### src/rtl/mul_seq_ctrl_pkg.sv
// Shared definitions for the shift-add multiply sequencer (MIPS HI/LO unit).
// State encoding covers both the unsigned-only and the signed (MUL_SIGNED_EN) flows.
package mul_seq_ctrl_pkg;

  // Default operand width; the product is twice this wide.
  localparam int MUL_W = 32;

  typedef enum logic [2:0] {
    S_IDLE   = 3'd0,
    S_NEG_A  = 3'd1,
    S_NEG_B  = 3'd2,
    S_RUN    = 3'd3,
    S_NEG_LO = 3'd4,
    S_NEG_HI = 3'd5,
    S_DONE   = 3'd6
  } mul_state_e;

endpackage

### src/rtl/mul_seq_ctrl_if.sv
// Request/result bundle for the multiply sequencer.
// Optional macro MUL_SIGNED_EN adds the is_signed request field.
interface mul_seq_ctrl_if
  import mul_seq_ctrl_pkg::*;
#(
  parameter int WIDTH = MUL_W
);
  logic             start;
  logic [WIDTH-1:0] a;
  logic [WIDTH-1:0] b;
`ifdef MUL_SIGNED_EN
  logic             is_signed;
`endif
  logic             busy;
  logic             done;
  logic [WIDTH-1:0] prod_hi;
  logic [WIDTH-1:0] prod_lo;

  // Requester side: issues operands, observes status and product.
  modport master (
`ifdef MUL_SIGNED_EN
    output is_signed,
`endif
    output start, a, b,
    input  busy, done, prod_hi, prod_lo
  );

  // Multiplier side.
  modport slave (
`ifdef MUL_SIGNED_EN
    input  is_signed,
`endif
    input  start, a, b,
    output busy, done, prod_hi, prod_lo
  );
endinterface

### src/rtl/mul_seq_ctrl_yadder.sv
// yAdder: the single WIDTH-bit ripple adder shared by every sequencer step.
module yAdder #(
  parameter int WIDTH = 32
) (
  output logic [WIDTH-1:0] z,
  output logic             cout,
  input  logic [WIDTH-1:0] a,
  input  logic [WIDTH-1:0] b,
  input  logic             cin
);

  // Full-width add with carry-in; carry-out is the extra top bit.
  always_comb begin
    {cout, z} = {1'b0, a} + {1'b0, b} + {{WIDTH{1'b0}}, cin};
  end

endmodule

### src/rtl/mul_seq_ctrl.sv
// mul_seq_ctrl: multi-cycle shift-add multiplier that reuses one yAdder per cycle
// to build a 2*WIDTH-bit product in {P_hi,P_lo} (exposed as MIPS HI/LO).
// Optional macro MUL_SIGNED_EN: operands are sign-corrected before the run and
// the product is negated afterwards, all through the same adder.
module mul_seq_ctrl
  import mul_seq_ctrl_pkg::*;
#(
  parameter int WIDTH = MUL_W
) (
  input  logic          clk,
  input  logic          reset,
  mul_seq_ctrl_if.slave bus
);

  localparam int CNT_W = (WIDTH > 1) ? $clog2(WIDTH) : 1;
  localparam logic [CNT_W-1:0] CNT_LAST = CNT_W'(WIDTH - 1);
`ifdef MUL_SIGNED_EN
  localparam mul_state_e FIRST_S = S_NEG_A;
  localparam mul_state_e AFTER_RUN_S = S_NEG_LO;
`else
  localparam mul_state_e FIRST_S = S_RUN;
  localparam mul_state_e AFTER_RUN_S = S_DONE;
`endif

  mul_state_e       state_r;
  mul_state_e       state_nx_s;
  logic [CNT_W-1:0] cnt_r;
  logic [WIDTH-1:0] m_r;
  logic [WIDTH-1:0] p_hi_r;
  logic [WIDTH-1:0] p_lo_r;
  logic             busy_r;
  logic             done_r;
`ifdef MUL_SIGNED_EN
  logic             sa_r;     // multiplicand was negative (signed request)
  logic             sb_r;     // multiplier was negative (signed request)
  logic             carry_r;  // carry from the low-half negation
`endif

  logic [WIDTH-1:0] add_a_s;
  logic [WIDTH-1:0] add_b_s;
  logic             add_cin_s;
  logic [WIDTH-1:0] add_sum_s;
  logic             add_co_s;

  yAdder #(.WIDTH(WIDTH)) u_adder (
    .z    (add_sum_s),
    .cout (add_co_s),
    .a    (add_a_s),
    .b    (add_b_s),
    .cin  (add_cin_s)
  );

  // Next-state selection for the sequencer.
  always_comb begin
    state_nx_s = state_r;
    case (state_r)
      S_IDLE: begin
        if (bus.start) state_nx_s = FIRST_S;
        else           state_nx_s = S_IDLE;
      end
      S_RUN: begin
        if (cnt_r == CNT_LAST) state_nx_s = AFTER_RUN_S;
        else                   state_nx_s = S_RUN;
      end
`ifdef MUL_SIGNED_EN
      S_NEG_A:  state_nx_s = S_NEG_B;
      S_NEG_B:  state_nx_s = S_RUN;
      S_NEG_LO: state_nx_s = S_NEG_HI;
      S_NEG_HI: state_nx_s = S_DONE;
`endif
      S_DONE:   state_nx_s = S_IDLE;
      default:  state_nx_s = S_IDLE;
    endcase
  end

  // Adder operand muxes; RUN accumulates M into P_hi, NEG steps form ~x + cin.
  always_comb begin
    add_a_s   = p_hi_r;
    add_b_s   = m_r;
    add_cin_s = 1'b0;
    case (state_r)
      S_RUN: begin
        add_a_s   = p_hi_r;
        add_b_s   = m_r;
        add_cin_s = 1'b0;
      end
`ifdef MUL_SIGNED_EN
      S_NEG_A: begin
        add_a_s   = sa_r ? ~m_r : m_r;
        add_b_s   = '0;
        add_cin_s = sa_r;
      end
      S_NEG_B: begin
        add_a_s   = sb_r ? ~p_lo_r : p_lo_r;
        add_b_s   = '0;
        add_cin_s = sb_r;
      end
      S_NEG_LO: begin
        add_a_s   = (sa_r ^ sb_r) ? ~p_lo_r : p_lo_r;
        add_b_s   = '0;
        add_cin_s = sa_r ^ sb_r;
      end
      S_NEG_HI: begin
        add_a_s   = (sa_r ^ sb_r) ? ~p_hi_r : p_hi_r;
        add_b_s   = '0;
        add_cin_s = (sa_r ^ sb_r) ? carry_r : 1'b0;
      end
`endif
      default: begin
        add_a_s   = p_hi_r;
        add_b_s   = m_r;
        add_cin_s = 1'b0;
      end
    endcase
  end

  // State, counter, operand/product registers and registered status outputs.
  always_ff @(posedge clk) begin
    if (reset) begin
      state_r <= S_IDLE;
      cnt_r   <= '0;
      m_r     <= '0;
      p_hi_r  <= '0;
      p_lo_r  <= '0;
      busy_r  <= 1'b0;
      done_r  <= 1'b0;
`ifdef MUL_SIGNED_EN
      sa_r    <= 1'b0;
      sb_r    <= 1'b0;
      carry_r <= 1'b0;
`endif
    end else begin
      state_r <= state_nx_s;
      busy_r  <= (state_nx_s != S_IDLE);
      done_r  <= (state_nx_s == S_DONE);
      case (state_r)
        S_IDLE: begin
          if (bus.start) begin
            m_r    <= bus.a;
            p_hi_r <= '0;
            p_lo_r <= bus.b;
            cnt_r  <= '0;
`ifdef MUL_SIGNED_EN
            sa_r   <= bus.is_signed & bus.a[WIDTH-1];
            sb_r   <= bus.is_signed & bus.b[WIDTH-1];
`endif
          end
        end
        S_RUN: begin
          // Carry-out becomes the new P_hi MSB, so no product bit is dropped.
          if (p_lo_r[0]) begin
            p_hi_r <= {add_co_s, add_sum_s[WIDTH-1:1]};
            p_lo_r <= {add_sum_s[0], p_lo_r[WIDTH-1:1]};
          end else begin
            p_hi_r <= {1'b0, p_hi_r[WIDTH-1:1]};
            p_lo_r <= {p_hi_r[0], p_lo_r[WIDTH-1:1]};
          end
          // Counter parks at its last value; accept is the only way back to 0.
          if (cnt_r != CNT_LAST) cnt_r <= cnt_r + CNT_W'(1);
        end
`ifdef MUL_SIGNED_EN
        S_NEG_A:  m_r    <= add_sum_s;
        S_NEG_B:  p_lo_r <= add_sum_s;
        S_NEG_LO: begin
          p_lo_r  <= add_sum_s;
          carry_r <= add_co_s;
        end
        S_NEG_HI: p_hi_r <= add_sum_s;
`endif
        default: begin
          m_r <= m_r;
        end
      endcase
    end
  end

  assign bus.busy    = busy_r;
  assign bus.done    = done_r;
  assign bus.prod_hi = p_hi_r;
  assign bus.prod_lo = p_lo_r;

endmodule

### src/flat_wrapper.sv
// flat-port wrapper written by rule: the top's interface ports become plain ports
module mul_seq_ctrl_flat import mul_seq_ctrl_pkg::*;
#(
  parameter int WIDTH = MUL_W
)
  (clk, reset, bus_start, bus_a, bus_b, bus_busy, bus_done, bus_prod_hi, bus_prod_lo);
  mul_seq_ctrl_if #(.WIDTH(WIDTH)) bus_i ();
  input  logic clk;
  input  logic reset;
  input wire logic [$bits(bus_i.start)-1:0] bus_start;
  input wire logic [$bits(bus_i.a)-1:0] bus_a;
  input wire logic [$bits(bus_i.b)-1:0] bus_b;
  output wire logic [$bits(bus_i.busy)-1:0] bus_busy;
  output wire logic [$bits(bus_i.done)-1:0] bus_done;
  output wire logic [$bits(bus_i.prod_hi)-1:0] bus_prod_hi;
  output wire logic [$bits(bus_i.prod_lo)-1:0] bus_prod_lo;
  assign bus_i.start = bus_start;
  assign bus_i.a = bus_a;
  assign bus_i.b = bus_b;
  assign bus_busy = bus_i.busy;
  assign bus_done = bus_i.done;
  assign bus_prod_hi = bus_i.prod_hi;
  assign bus_prod_lo = bus_i.prod_lo;
  mul_seq_ctrl #(.WIDTH(WIDTH)) u_core (.clk(clk), .reset(reset), .bus(bus_i));
endmodule
### config.mk
export PLATFORM = asap7
export DESIGN_NAME = mul_seq_ctrl_flat
export DESIGN_NICKNAME = d
export VERILOG_FILES = /design/src/rtl/mul_seq_ctrl_pkg.sv /design/src/rtl/mul_seq_ctrl_if.sv /design/src/rtl/mul_seq_ctrl_yadder.sv /design/src/rtl/mul_seq_ctrl.sv /design/src/flat_wrapper.sv
export SDC_FILE = /design/constraint.sdc
export NUM_CORES = 1
export LEC_CHECK = 0
export BUFFER_PORTS_ARGS = -buffer_cell BUFx2_ASAP7_75t_R
export CORE_MARGIN = 1
export CORE_UTILIZATION = 53
export CORNER = BC
export DETAILED_ROUTE_END_ITERATION = 8
export PLACE_DENSITY_LB_ADDON = 0.05
export SYNTH_ARGS = -nofsm -noshare
export SYNTH_HDL_FRONTEND = slang
export SYNTH_SLANG_ARGS = --single-unit
### constraint.sdc
# times in ps, capacitances in fF
create_clock -name clk -period 310 [get_ports clk]
set_clock_uncertainty 20 [all_clocks]
set_input_delay 15.5 -clock clk [delete_from_list [all_inputs] [get_ports clk]]
set_output_delay 15.5 -clock clk [all_outputs]
set_load 5 [all_outputs]
==> summary.txt, run 1 <==
Power
  – Logic pwr share: 29.6%
  – P_leak: 98.5 nW
  – VDD IR max: 3710 uV
  – Pwr dens: 9200 nW/um2
  – Sw frac: 31.8%
  – NetSw: 0.000408 W
  – Clock power share: 26.1%
  – Internal power: 0.000875 W
  – Reg power frac: 44.3%

Floorplan
  – Chip width: 16.2 um
  – Core Area: 199 um2
  – Ports: 133
  – Starting Density: 54.0%
  – Die Area: 264 um2
  – FP Rows: 52
  – Die Ht: 16.2 um

Synth
  – Synth top area share: 28.2%
  – Async S/R FF share, synth: 0%
  – Top post-synthesis cells by count: 104 x DFFHQNx1, 84 x INVx1, 61 x BUFx2
  – Syn Inst Count: 856
  – Yosys cell types: 38
  – Warnings, synthesis: 1
  – Syn Area/Cell: 0.126 um2
  – Syn Nets: 924
  – Top cells by area, synth: DFFHQNx1 28%, XOR2x2 5.2%, NAND2x1 4.9%
  – Post-Syn Area: 108 um2
  – Cell taking the most area after synthesis: DFFHQNx1
  – Most frequent cell after synthesis: DFFHQNx1
  – Register bit count reported by yosys: 104
  – Synth Flop Type: DFFHQNx1
  – Seq/Total Area, Yosys: 28.2%

Detailed routing
  – Routed len/inst: 1.98 um
  – Pre-antenna DRT Iters: 4
  – Antenna-violating nets left: 0
  – Post-Route WL: 2640 um
  – 1st-iter DRT viols: 182
  – Via-per-instance ratio: 6.87
  – Post-route DRC: 0
  – Routed via count: 9145

Layout
  – Share of post-route cells with drive strength above 1: 59.7%
  – Finished Cell Area: 139 um2
  – Nets: 1290
  – Layout fillers: 1058
  – ANT cells: 0
  – Synth-to-layout area growth: 29.6%

STA
  – Min cycle time layout: 314 ps
  – Setup repair after global routing missed its margin: yes
  – Tcrit/Tclk final: 101%
  – Final slew viol count: 0
  – Final Hold Viols: 0
  – Worst relative slew slack: 61.7%
  – # setup viols final: 1
  – Peak Freq: 3.19 GHz
  – PnR worst setup slack: -3.56 ps
  – Slew @ Worst Pin: 123 ps

Worst setup path
  – Slowest-stage cell, CP: DFFHQNx1
  – Cell Chain, Critical Path: NOR2x1 > FAx1 > MAJx2 > OA211x2 > OR4x1 > NAND3x1 > AOI221x1 > OA21x2 > XOR2x2 > AO21x1 > AO32x1
  – Worst path max stage delay: 43 ps
  – Bufs and invs on worst path: 0
  – CP Launch Type: register
  – CP arrival: 337 ps
  – Crit end category: register
  – Crit Path Max Fanout: 3
  – Top cell family by delay on the critical path: compound AO/OA/AOI/OAI gates
  – Setup CP Type: reg2reg
  – Required @ worst endpoint: 333 ps

CTS
  – H-tree lvl count: 3
  – Max clock buf depth: 2
  – Worst skew pair latency: 52 ps
  – CTS tree: built
  – Clk sinks: 104
  – Num CTS Buffers: 9
  – Clock slew at reported path FFs: 27 ps
  – Clk root buf: BUFx4

Placement
  – HPWL Detailed: 1790 um
  – Final Wtd Congestion: 0.569
  – Placed Area: 120 um2
  – I/O Buffers: 132
  – Placement Setup Slack: -10.9 ps

Global route
  – Total grt overflow: 0
  – First-pass GRT wire length: 4220 um
  – Total GRT Usage: 12.2%
  – Vias in the first global route: 9059
  – Largest net degree at the start of global routing: 51

Run status
  – Failing checks: negative setup slack
  – Status: finished with violations

Min path
  – Worst hold path type: in2reg

Flow run
  – Max_cap viols: 0
[timing repair]
action,4_1_cts,5_1_grt
endpoints found under the setup margin,5,6
gates cloned,0,0
hold buffers,220,13
endpoints found under the hold margin,65,13
setup buffers,2,3
pin swaps,4,2
gates resized for setup,0,1
[placed cells by master (no fill, tap or decap), types with 31 or more instances in the layout]
cell        n
AND2x2     45
AOI22x1    31
BUFx2     365
BUFx3      60
DFFHQNx1  104
INVx1      83
NAND2x1    60
NOR2x1     45
OA211x2    42
OA21x2     50
OR2x2      42
XNOR2x2    31
XOR2x2     35
[stage by stage]
stage               total power, W  cells  util (%)  setup TNS [ps]  hold WS, ps
global placement          0.000885   1077      60.1           -14.1         12.0
detailed placement        0.000887   1077      60.1           -31.8         11.9
global route               0.00132   1331      70.0           -12.5        0.626
finish                     0.00128   1331      70.0           -3.56         1.96
floorplan                 0.000829    856         -           -21.0         6.58
CTS                        0.00127   1315      69.3           -1.20        -3.76
[power by group through the flow]
| stage | registers [W] | logic, W | clock network [W] |
|---|---|---|---|
| after global placement | 0.000588 | 0.000297 | 0 |
| after CTS | 0.000568 | 0.000371 | 0.000336 |
| after global routing | 0.000571 | 0.000393 | 0.000353 |
| after detailed placement | 0.000588 | 0.000299 | 0 |
| final | 0.000568 | 0.000379 | 0.000335 |
| after floorplan | 0.000579 | 0.000250 | 0 |
[logic make-up after synthesis]
logic type	synth area share, %
xor+xnor	10.3
compound gates	26.2
flops	28.2
buf+inv	8.96
fa+ha+maj	3.48
simple gates	22.8
[registers in the layout, summed over array words and instances (netlist names)]
name and flops:
u_core.add_b_s 32, u_core.bus.prod_hi 32, u_core.bus.prod_lo 32, u_core.cnt_r 5
u_core.state_r 3
[metal layers]
| layer | track usage [%] | routed length, um |
|---|---|---|
| M2 | 26.1 | 973 |
| M3 | 26.8 | 1370 |
| M6 | 0 | 0 |
| M5 | 2.73 | 79 |
| M4 | 2.93 | 214 |
| M7 | 0 | 0 |
[cell type report]
type | instances | area, um2 | share of cell area (%)
multi-input combinational | 594 | 67.8 | 48.6
timing repair buffer | 429 | 32.4 | 23.3
sequential | 104 | 30.3 | 21.7
inverter | 84 | 3.69 | 2.64
tap | 104 | 3.03 | 2.17
clock buffer | 11 | 1.47 | 1.06
clock inverter | 5 | 0.744 | 0.533
[worst min-delay path: cells and delay by family]
family	cells	cell delay [ps]
AOI/OAI and AO/OA	2	19
buffers and inverters	4	47
and+or+nand+nor	1	6
[worst paths after layout]
check                                                      endpoint  slack (ps)                          startpoint  depth (start not counted)
worst min-delay path            u_core.bus.prod_lo[10]$_SDFFE_PP0P_           2                           bus_b[10]                          7
worst max-delay path            u_core.bus.prod_hi[25]$_SDFFE_PP0P_          -4  u_core.bus.prod_hi[0]$_SDFFE_PP0P_                         11
worst min register to register   u_core.bus.prod_lo[1]$_SDFFE_PP0P_          30  u_core.bus.prod_lo[1]$_SDFFE_PP0P_                          2
worst max register to register  u_core.bus.prod_hi[25]$_SDFFE_PP0P_          -4  u_core.bus.prod_hi[0]$_SDFFE_PP0P_                         11
Note: power is estimated with default switching activity, not from simulation.
==> inputs of run 2 (changes only) <==
--- a/config.mk
+++ b/config.mk
@@ -7,10 +7,12 @@
 export LEC_CHECK = 0
 export BUFFER_PORTS_ARGS = -buffer_cell BUFx2_ASAP7_75t_R
 export CORE_MARGIN = 1
-export CORE_UTILIZATION = 53
+export CORE_UTILIZATION = 52
 export CORNER = BC
 export DETAILED_ROUTE_END_ITERATION = 8
 export PLACE_DENSITY_LB_ADDON = 0.05
 export SYNTH_ARGS = -nofsm -noshare
 export SYNTH_HDL_FRONTEND = slang
+export SYNTH_HIERARCHICAL = 1
+export SYNTH_MINIMUM_KEEP_SIZE = 0
 export SYNTH_SLANG_ARGS = --single-unit
==> summary.txt, run 2 <==
CTS
  – Clock slew at reported path FFs: 23 ps
  – Clk sinks: 104
  – Clk root buf: BUFx4
  – Worst skew pair latency: 51 ps
  – Num CTS Buffers: 9
  – H-tree lvl count: 3
  – CTS tree: built
  – Max clock buf depth: 2

Worst setup path
  – Crit Path Max Fanout: 3
  – Required @ worst endpoint: 332 ps
  – CP startpoint: u_core/bus.prod_hi[0]$_SDFFE_PP0P_
  – Worst Setup EP: u_core/bus.prod_hi[19]$_SDFFE_PP0P_
  – CP arrival: 366 ps
  – RR Startpoint: u_core/bus.prod_hi[0]$_SDFFE_PP0P_
  – Crit end category: register
  – R2R cell count: 15
  – CP Launch Type: register
  – Setup CP Type: reg2reg
  – Worst R2R Setup Slack: -34 ps
  – Reg2Reg Capture Point: u_core/bus.prod_hi[19]$_SDFFE_PP0P_

Synth
  – Most frequent cell after synthesis: AND2x2
  – Seq/Total Area, Yosys: 29.8%
  – Top cells by area, synth: DFFHQNx1 30%, AND2x2 11%, OA21x2 7.8%
  – Syn Nets: 900
  – Syn Area/Cell: 0.122 um2
  – Cell taking the most area after synthesis: DFFHQNx1
  – Async S/R FF share, synth: 0%
  – Post-Syn Area: 102 um2
  – Yosys cell types: 41
  – Register bit count reported by yosys: 104
  – Synth top area share: 29.8%
  – Top post-synthesis cells by count: 124 x AND2x2, 111 x INVx1, 104 x DFFHQNx1
  – Warnings, synthesis: 34
  – Synth Flop Type: DFFHQNx1
  – Syn Inst Count: 831

Layout
  – ANT cells: 0
  – Share of post-route cells with drive strength above 1: 66.7%
  – Commonest cells after routing, fill and taps aside: 360 x BUFx2, 124 x AND2x2, 109 x INVx1
  – Synth-to-layout area growth: 33.0%
  – Nets: 1283
  – Commonest non-fill, non-tap cell in the layout: BUFx2
  – Layout fillers: 987
  – Fin util: 70.5%

STA
  – Worst relative slew slack: 64.3%
  – Tcrit/Tclk final: 111%
  – Slew @ Worst Pin: 114 ps
  – Peak Freq: 2.91 GHz
  – Setup repair after global routing missed its margin: yes
  – PnR worst setup slack: -34.0 ps
  – Final slew viol count: 0
  – # setup viols final: 23
  – Final Hold Viols: 0
  – Min cycle time layout: 344 ps

Floorplan
  – FP Rows: 51
  – Chip width: 16.0 um
  – Die Area: 255 um2
  – Core Area: 192 um2
  – Die Ht: 16.0 um
  – Starting Density: 53.0%
  – Ports: 133

Detailed routing
  – Post-route DRC: 0
  – Post-Route WL: 2480 um
  – 1st-iter DRT viols: 192
  – Routed len/inst: 1.88 um
  – Routed via count: 8889
  – Pre-antenna DRT Iters: 4
  – Via-per-instance ratio: 6.73
  – Antenna-violating nets left: 0

Global route
  – Total grt overflow: 0
  – Vias in the first global route: 8824
  – Largest net degree at the start of global routing: 56
  – First-pass GRT wire length: 4050 um
  – Total GRT Usage: 11.8%

Placement
  – Final Wtd Congestion: 0.578
  – HPWL Detailed: 1640 um
  – I/O Buffers: 132

Power
  – VDD IR max: 3770 uV
  – Design Power: 0.00131 W
  – Pwr dens: 9690 nW/um2
  – P_leak: 97.3 nW

Run status
  – Status: finished with violations
  – Failing checks: negative setup slack

Min path
  – Worst hold path type: in2reg

Flow run
  – Max_cap viols: 0
-- run 2: cell count changes after synthesis, sizes merged, moves of 15 or more --
cell   delta
AND2     +81
NOR2     -35
AOI22    -31
BUF      -31
NAND2    -29
INV      +28
OA21     +28
XNOR2    -25
OR3      -23
OAI21    -22
AO32     +17
XOR2     +15
-- run 2: routing by layer --
layer  global-route usage [%]  wire [um]
M4                       2.80        193
M3                       25.5       1300
M2                       24.8        898
M7                          0          0
M5                       3.63         92
M6                          0          0
-- run 2: kinds of logic (layout without fill, tap and decap cells) --
family	Yosys count	in the layout	share of synthesized area [%]
fa+ha+maj	40	40	5.31
flops	104	104	29.8
xor+xnor	59	59	9.41
buf+inv	155	543	8.17
compound gates	230	230	26.0
other cells	1	1	0.0430
simple gates	242	242	21.3
-- run 2: through the flow --
step	instance area (um2)	hold slack, ps	std cells	setup slack, ps	setup TNS (ps)
after floorplan	102	-8.10	831	-52.3	-326
after global placement	115	12.4	1069	-37.0	-342
after detailed placement	115	13.2	1069	-39.3	-378
after CTS	134	-2.89	1310	-34.4	-374
after global routing	135	3.01	1321	-41.6	-594
final	135	4.57	1321	-34.0	-419
-- run 2: final cells by class --
cell class                 count  area (um2)  share of cell area [%]
clock buffer                  14        2.17                    1.61
clock inverter                 2       0.467                   0.345
inverter                     112        4.96                    3.67
multi-input combinational    571        63.0                    46.6
sequential                   104        30.3                    22.4
tap                          102        2.97                    2.20
tie                            1      0.0437                  0.0323
timing repair buffer         415        31.3                    23.1
-- run 2: what timing repair did --
item	in CTS	in global routing
hold buffers	219	9
gates resized for setup	0	1
pin swaps	20	18
endpoints found under the hold margin	68	9
endpoints found under the setup margin	22	25
setup buffers	8	5
-- run 2: critical path, cell delays in order (launching register included) --
cell and delay (ps):
DFFHQNx1 44, INVx2 10, FAx1 25, INVx3 10
FAx1 21, INVx1 9, MAJx2 20, MAJx2 20
AO32x1 26, AO21x1 19, AO21x1 19, AO221x1 23
XOR2x2 24, AND2x2 14, OA21x2 15, OA21x2 15
-- run 2: how the worst min path moves through the flow --
stage	depth (start not counted)	slack, ps	end	start
6_report	6	5	u_core/cnt_r[0]$_SDFFE_PP0P_	reset
5_1_grt	6	3	u_core/bus.prod_lo[12]$_SDFFE_PP0P_	bus_b[12]
4_1_cts	5	-3	u_core/add_b_s[25]$_SDFFE_PP0P_	bus_a[25]
3_5_place_dp	2	13	u_core/state_r[1]$_SDFF_PP0_	reset
3_3_place_gp	2	12	u_core/state_r[1]$_SDFF_PP0_	reset
2_1_floorplan	1	-8	u_core/state_r[1]$_SDFF_PP0_	reset
-- run 2: where the power goes --
part,total [W],leakage (nW),switching [W],internal [W]
Combinational,0.000381,78.2,0.000178,0.000203
Clock,0.000382,2.13,0.000189,0.000193
Sequential,0.000547,17.0,0.00000902,0.000538
Total,0.00131,97.3,0.000376,0.000934
==> inputs of run 3 (changes only) <==
--- a/config.mk
+++ b/config.mk
@@ -6,8 +6,9 @@
 export NUM_CORES = 1
 export LEC_CHECK = 0
 export BUFFER_PORTS_ARGS = -buffer_cell BUFx2_ASAP7_75t_R
+export CORE_ASPECT_RATIO = 1.25
 export CORE_MARGIN = 1
-export CORE_UTILIZATION = 52
+export CORE_UTILIZATION = 45
 export CORNER = BC
 export DETAILED_ROUTE_END_ITERATION = 8
 export PLACE_DENSITY_LB_ADDON = 0.05
==> summary.txt, run 3 (synthesis results as in run 2) <==
Run status
  – Status: finished with violations
  – Failing checks: negative setup slack

Global route
  – Largest net degree at the start of global routing: 67
  – Total grt overflow: 0
  – Vias in the first global route: 8911
  – First-pass GRT wire length: 4020 um
  – Total GRT Usage: 10.5%

STA
  – # setup viols final: 22
  – Setup repair after global routing missed its margin: yes
  – PnR worst setup slack: -33.3 ps
  – Final slew viol count: 0
  – Slew @ Worst Pin: 127 ps
  – Peak Freq: 2.91 GHz
  – Tcrit/Tclk final: 111%
  – Worst relative slew slack: 60.2%
  – Final Hold Viols: 0
  – Min cycle time layout: 343 ps

Detailed routing
  – M3 Wirelength: 1350 um
  – Via-per-instance ratio: 6.54
  – Routed via count: 8812
  – 1st-iter DRT viols: 151
  – Routed wl M4: 162 um
  – Antenna-violating nets left: 0
  – Post-route DRC: 0
  – Post-Route WL: 2490 um
  – Routed len/inst: 1.85 um
  – Pre-antenna DRT Iters: 4
  – DRT M2 WL: 904 um

Floorplan
  – FP Rows: 61
  – Core Area: 221 um2
  – Starting Density: 46.1%
  – Die Area: 290 um2
  – Chip width: 15.4 um
  – Die Ht: 18.8 um
  – Ports: 133

Power
  – P_leak: 97.1 nW
  – Internal power: 0.000856 W
  – Design Power: 0.00125 W
  – VDD IR max: 2960 uV
  – Reg power frac: 43.9%
  – NetSw: 0.000391 W
  – Pwr dens: 9200 nW/um2
  – Sw frac: 31.4%
  – Clock power share: 25.5%
  – Logic pwr share: 30.7%

CTS
  – H-tree lvl count: 3
  – Clk sinks: 104
  – Clk root buf: BUFx4
  – CTS tree: built
  – Clock slew at reported path FFs: 27 ps
  – Max clock buf depth: 2
  – Worst skew pair latency: 53 ps
  – Num CTS Buffers: 9

Worst setup path
  – Worst path max stage delay: 44 ps
  – Crit end category: register
  – Cell Chain, Critical Path: INVx2 > FAx1 > INVx3 > FAx1 > INVx1 > MAJx2 > MAJx2 > AO32x1 > AO21x1 > AO21x2 > AO221x1 > XOR2x2 > AND2x2 > OA21x2 > OA21x2
  – CP arrival: 367 ps
  – Slowest-stage cell, CP: DFFHQNx1
  – Setup CP Type: reg2reg
  – Crit Path Max Fanout: 3
  – Required @ worst endpoint: 333 ps
  – CP Launch Type: register

Flow run
  – Max_cap viols: 0

Min path
  – Worst hold path type: in2reg

Layout
  – FF/Latch Area: 30.3 um2
  – Layout fillers: 1237
  – Share of post-route cells with drive strength above 1: 66.9%
  – Fin util: 61.5%
  – Synth-to-layout area growth: 33.3%
  – ANT cells: 0
  – Finished Cell Area: 136 um2
  – Commonest non-fill, non-tap cell in the layout: BUFx2
  – Nets: 1289
  – Commonest cells after routing, fill and taps aside: 361 x BUFx2, 124 x AND2x2, 109 x INVx1
  – Area occupied by multi-input gates: 63.0 um2

Placement
  – I/O Buffers: 132
  – Placed Area: 116 um2
  – Final Wtd Congestion: 0.566
  – HPWL Detailed: 1700 um
==> run 3: cell count changes in the layout (fill, tap and decap cells not counted), sizes merged <==
cell	delta
INV	+4
BUF	+2
==> run 3: power by group through the flow <==
| stage | Combinational [W] | Sequential, W | Clock [W] |
|---|---|---|---|
| floorplan | 0.000252 | 0.000566 | 0 |
| global placement | 0.000305 | 0.000567 | 0 |
| detailed placement | 0.000307 | 0.000567 | 0 |
| CTS | 0.000378 | 0.000547 | 0.000323 |
| global route | 0.000397 | 0.000548 | 0.000334 |
| finish | 0.000382 | 0.000547 | 0.000317 |
==> run 3: layout make-up <==
| cell class | instances | share of cell area [%] |
|---|---|---|
| multi-input combinational | 571 | 46.5 |
| tap | 122 | 2.62 |
| timing repair buffer | 421 | 23.3 |
| clock inverter | 6 | 0.645 |
| inverter | 112 | 3.66 |
| sequential | 104 | 22.4 |
| clock buffer | 10 | 0.850 |
| tie | 1 | 0.0323 |
==> run 3: critical path, delay by kind of cell (launching register included) <==
kind / cells / cell delay [ps]
compound gates: 6 / 118
fa+ha+maj: 4 / 85
flops: 1 / 44
buf+inv: 3 / 28
xor+xnor: 1 / 24
simple gates: 1 / 14
==> run 3: final timing paths <==
| path | startpoint | to | slack (ps) | depth (start not counted) |
|---|---|---|---|---|
| min | bus_b[14] | u_core/bus.prod_lo[14]$_SDFFE_PP0P_ | 4 | 6 |
| min reg2reg | u_core/bus.prod_hi[9]$_SDFFE_PP0P_ | u_core/bus.prod_hi[9]$_SDFFE_PP0P_ | 16 | 1 |
| max | u_core/bus.prod_hi[0]$_SDFFE_PP0P_ | u_core/bus.prod_hi[19]$_SDFFE_PP0P_ | -33 | 15 |
| max reg2reg | u_core/bus.prod_hi[0]$_SDFFE_PP0P_ | u_core/bus.prod_hi[19]$_SDFFE_PP0P_ | -33 | 15 |
==> run 3: stage by stage <==
step | setup slack, ps | std cells | setup TNS (ps) | hold WS [ps]
2_1_floorplan | -52.3 | 831 | -326 | -8.10
3_3_place_gp | -34.5 | 1094 | -312 | 12.6
3_5_place_dp | -37.2 | 1094 | -359 | 12.4
4_1_cts | -35.6 | 1342 | -391 | -3.23
5_1_grt | -43.5 | 1347 | -604 | 1.41
6_report | -33.3 | 1347 | -392 | 3.60
==> run 3: what timing repair did <==
action	in CTS	in global routing
pin swaps	22	17
endpoints found under the setup margin	21	25
hold endpoints to repair	72	5
hold buffers	224	5
gates resized for setup	0	2
setup buffers	10	2
==> run 3: metal layers <==
metal,global-route usage [%],vias up,part of all wire [%]
M1,-,3578,-
M2,20.0,4748,36
M3,24.8,401,54
M4,2.97,85,6.5
M5,2.65,0,3.1
M6,0,0,0
M7,0,-,0
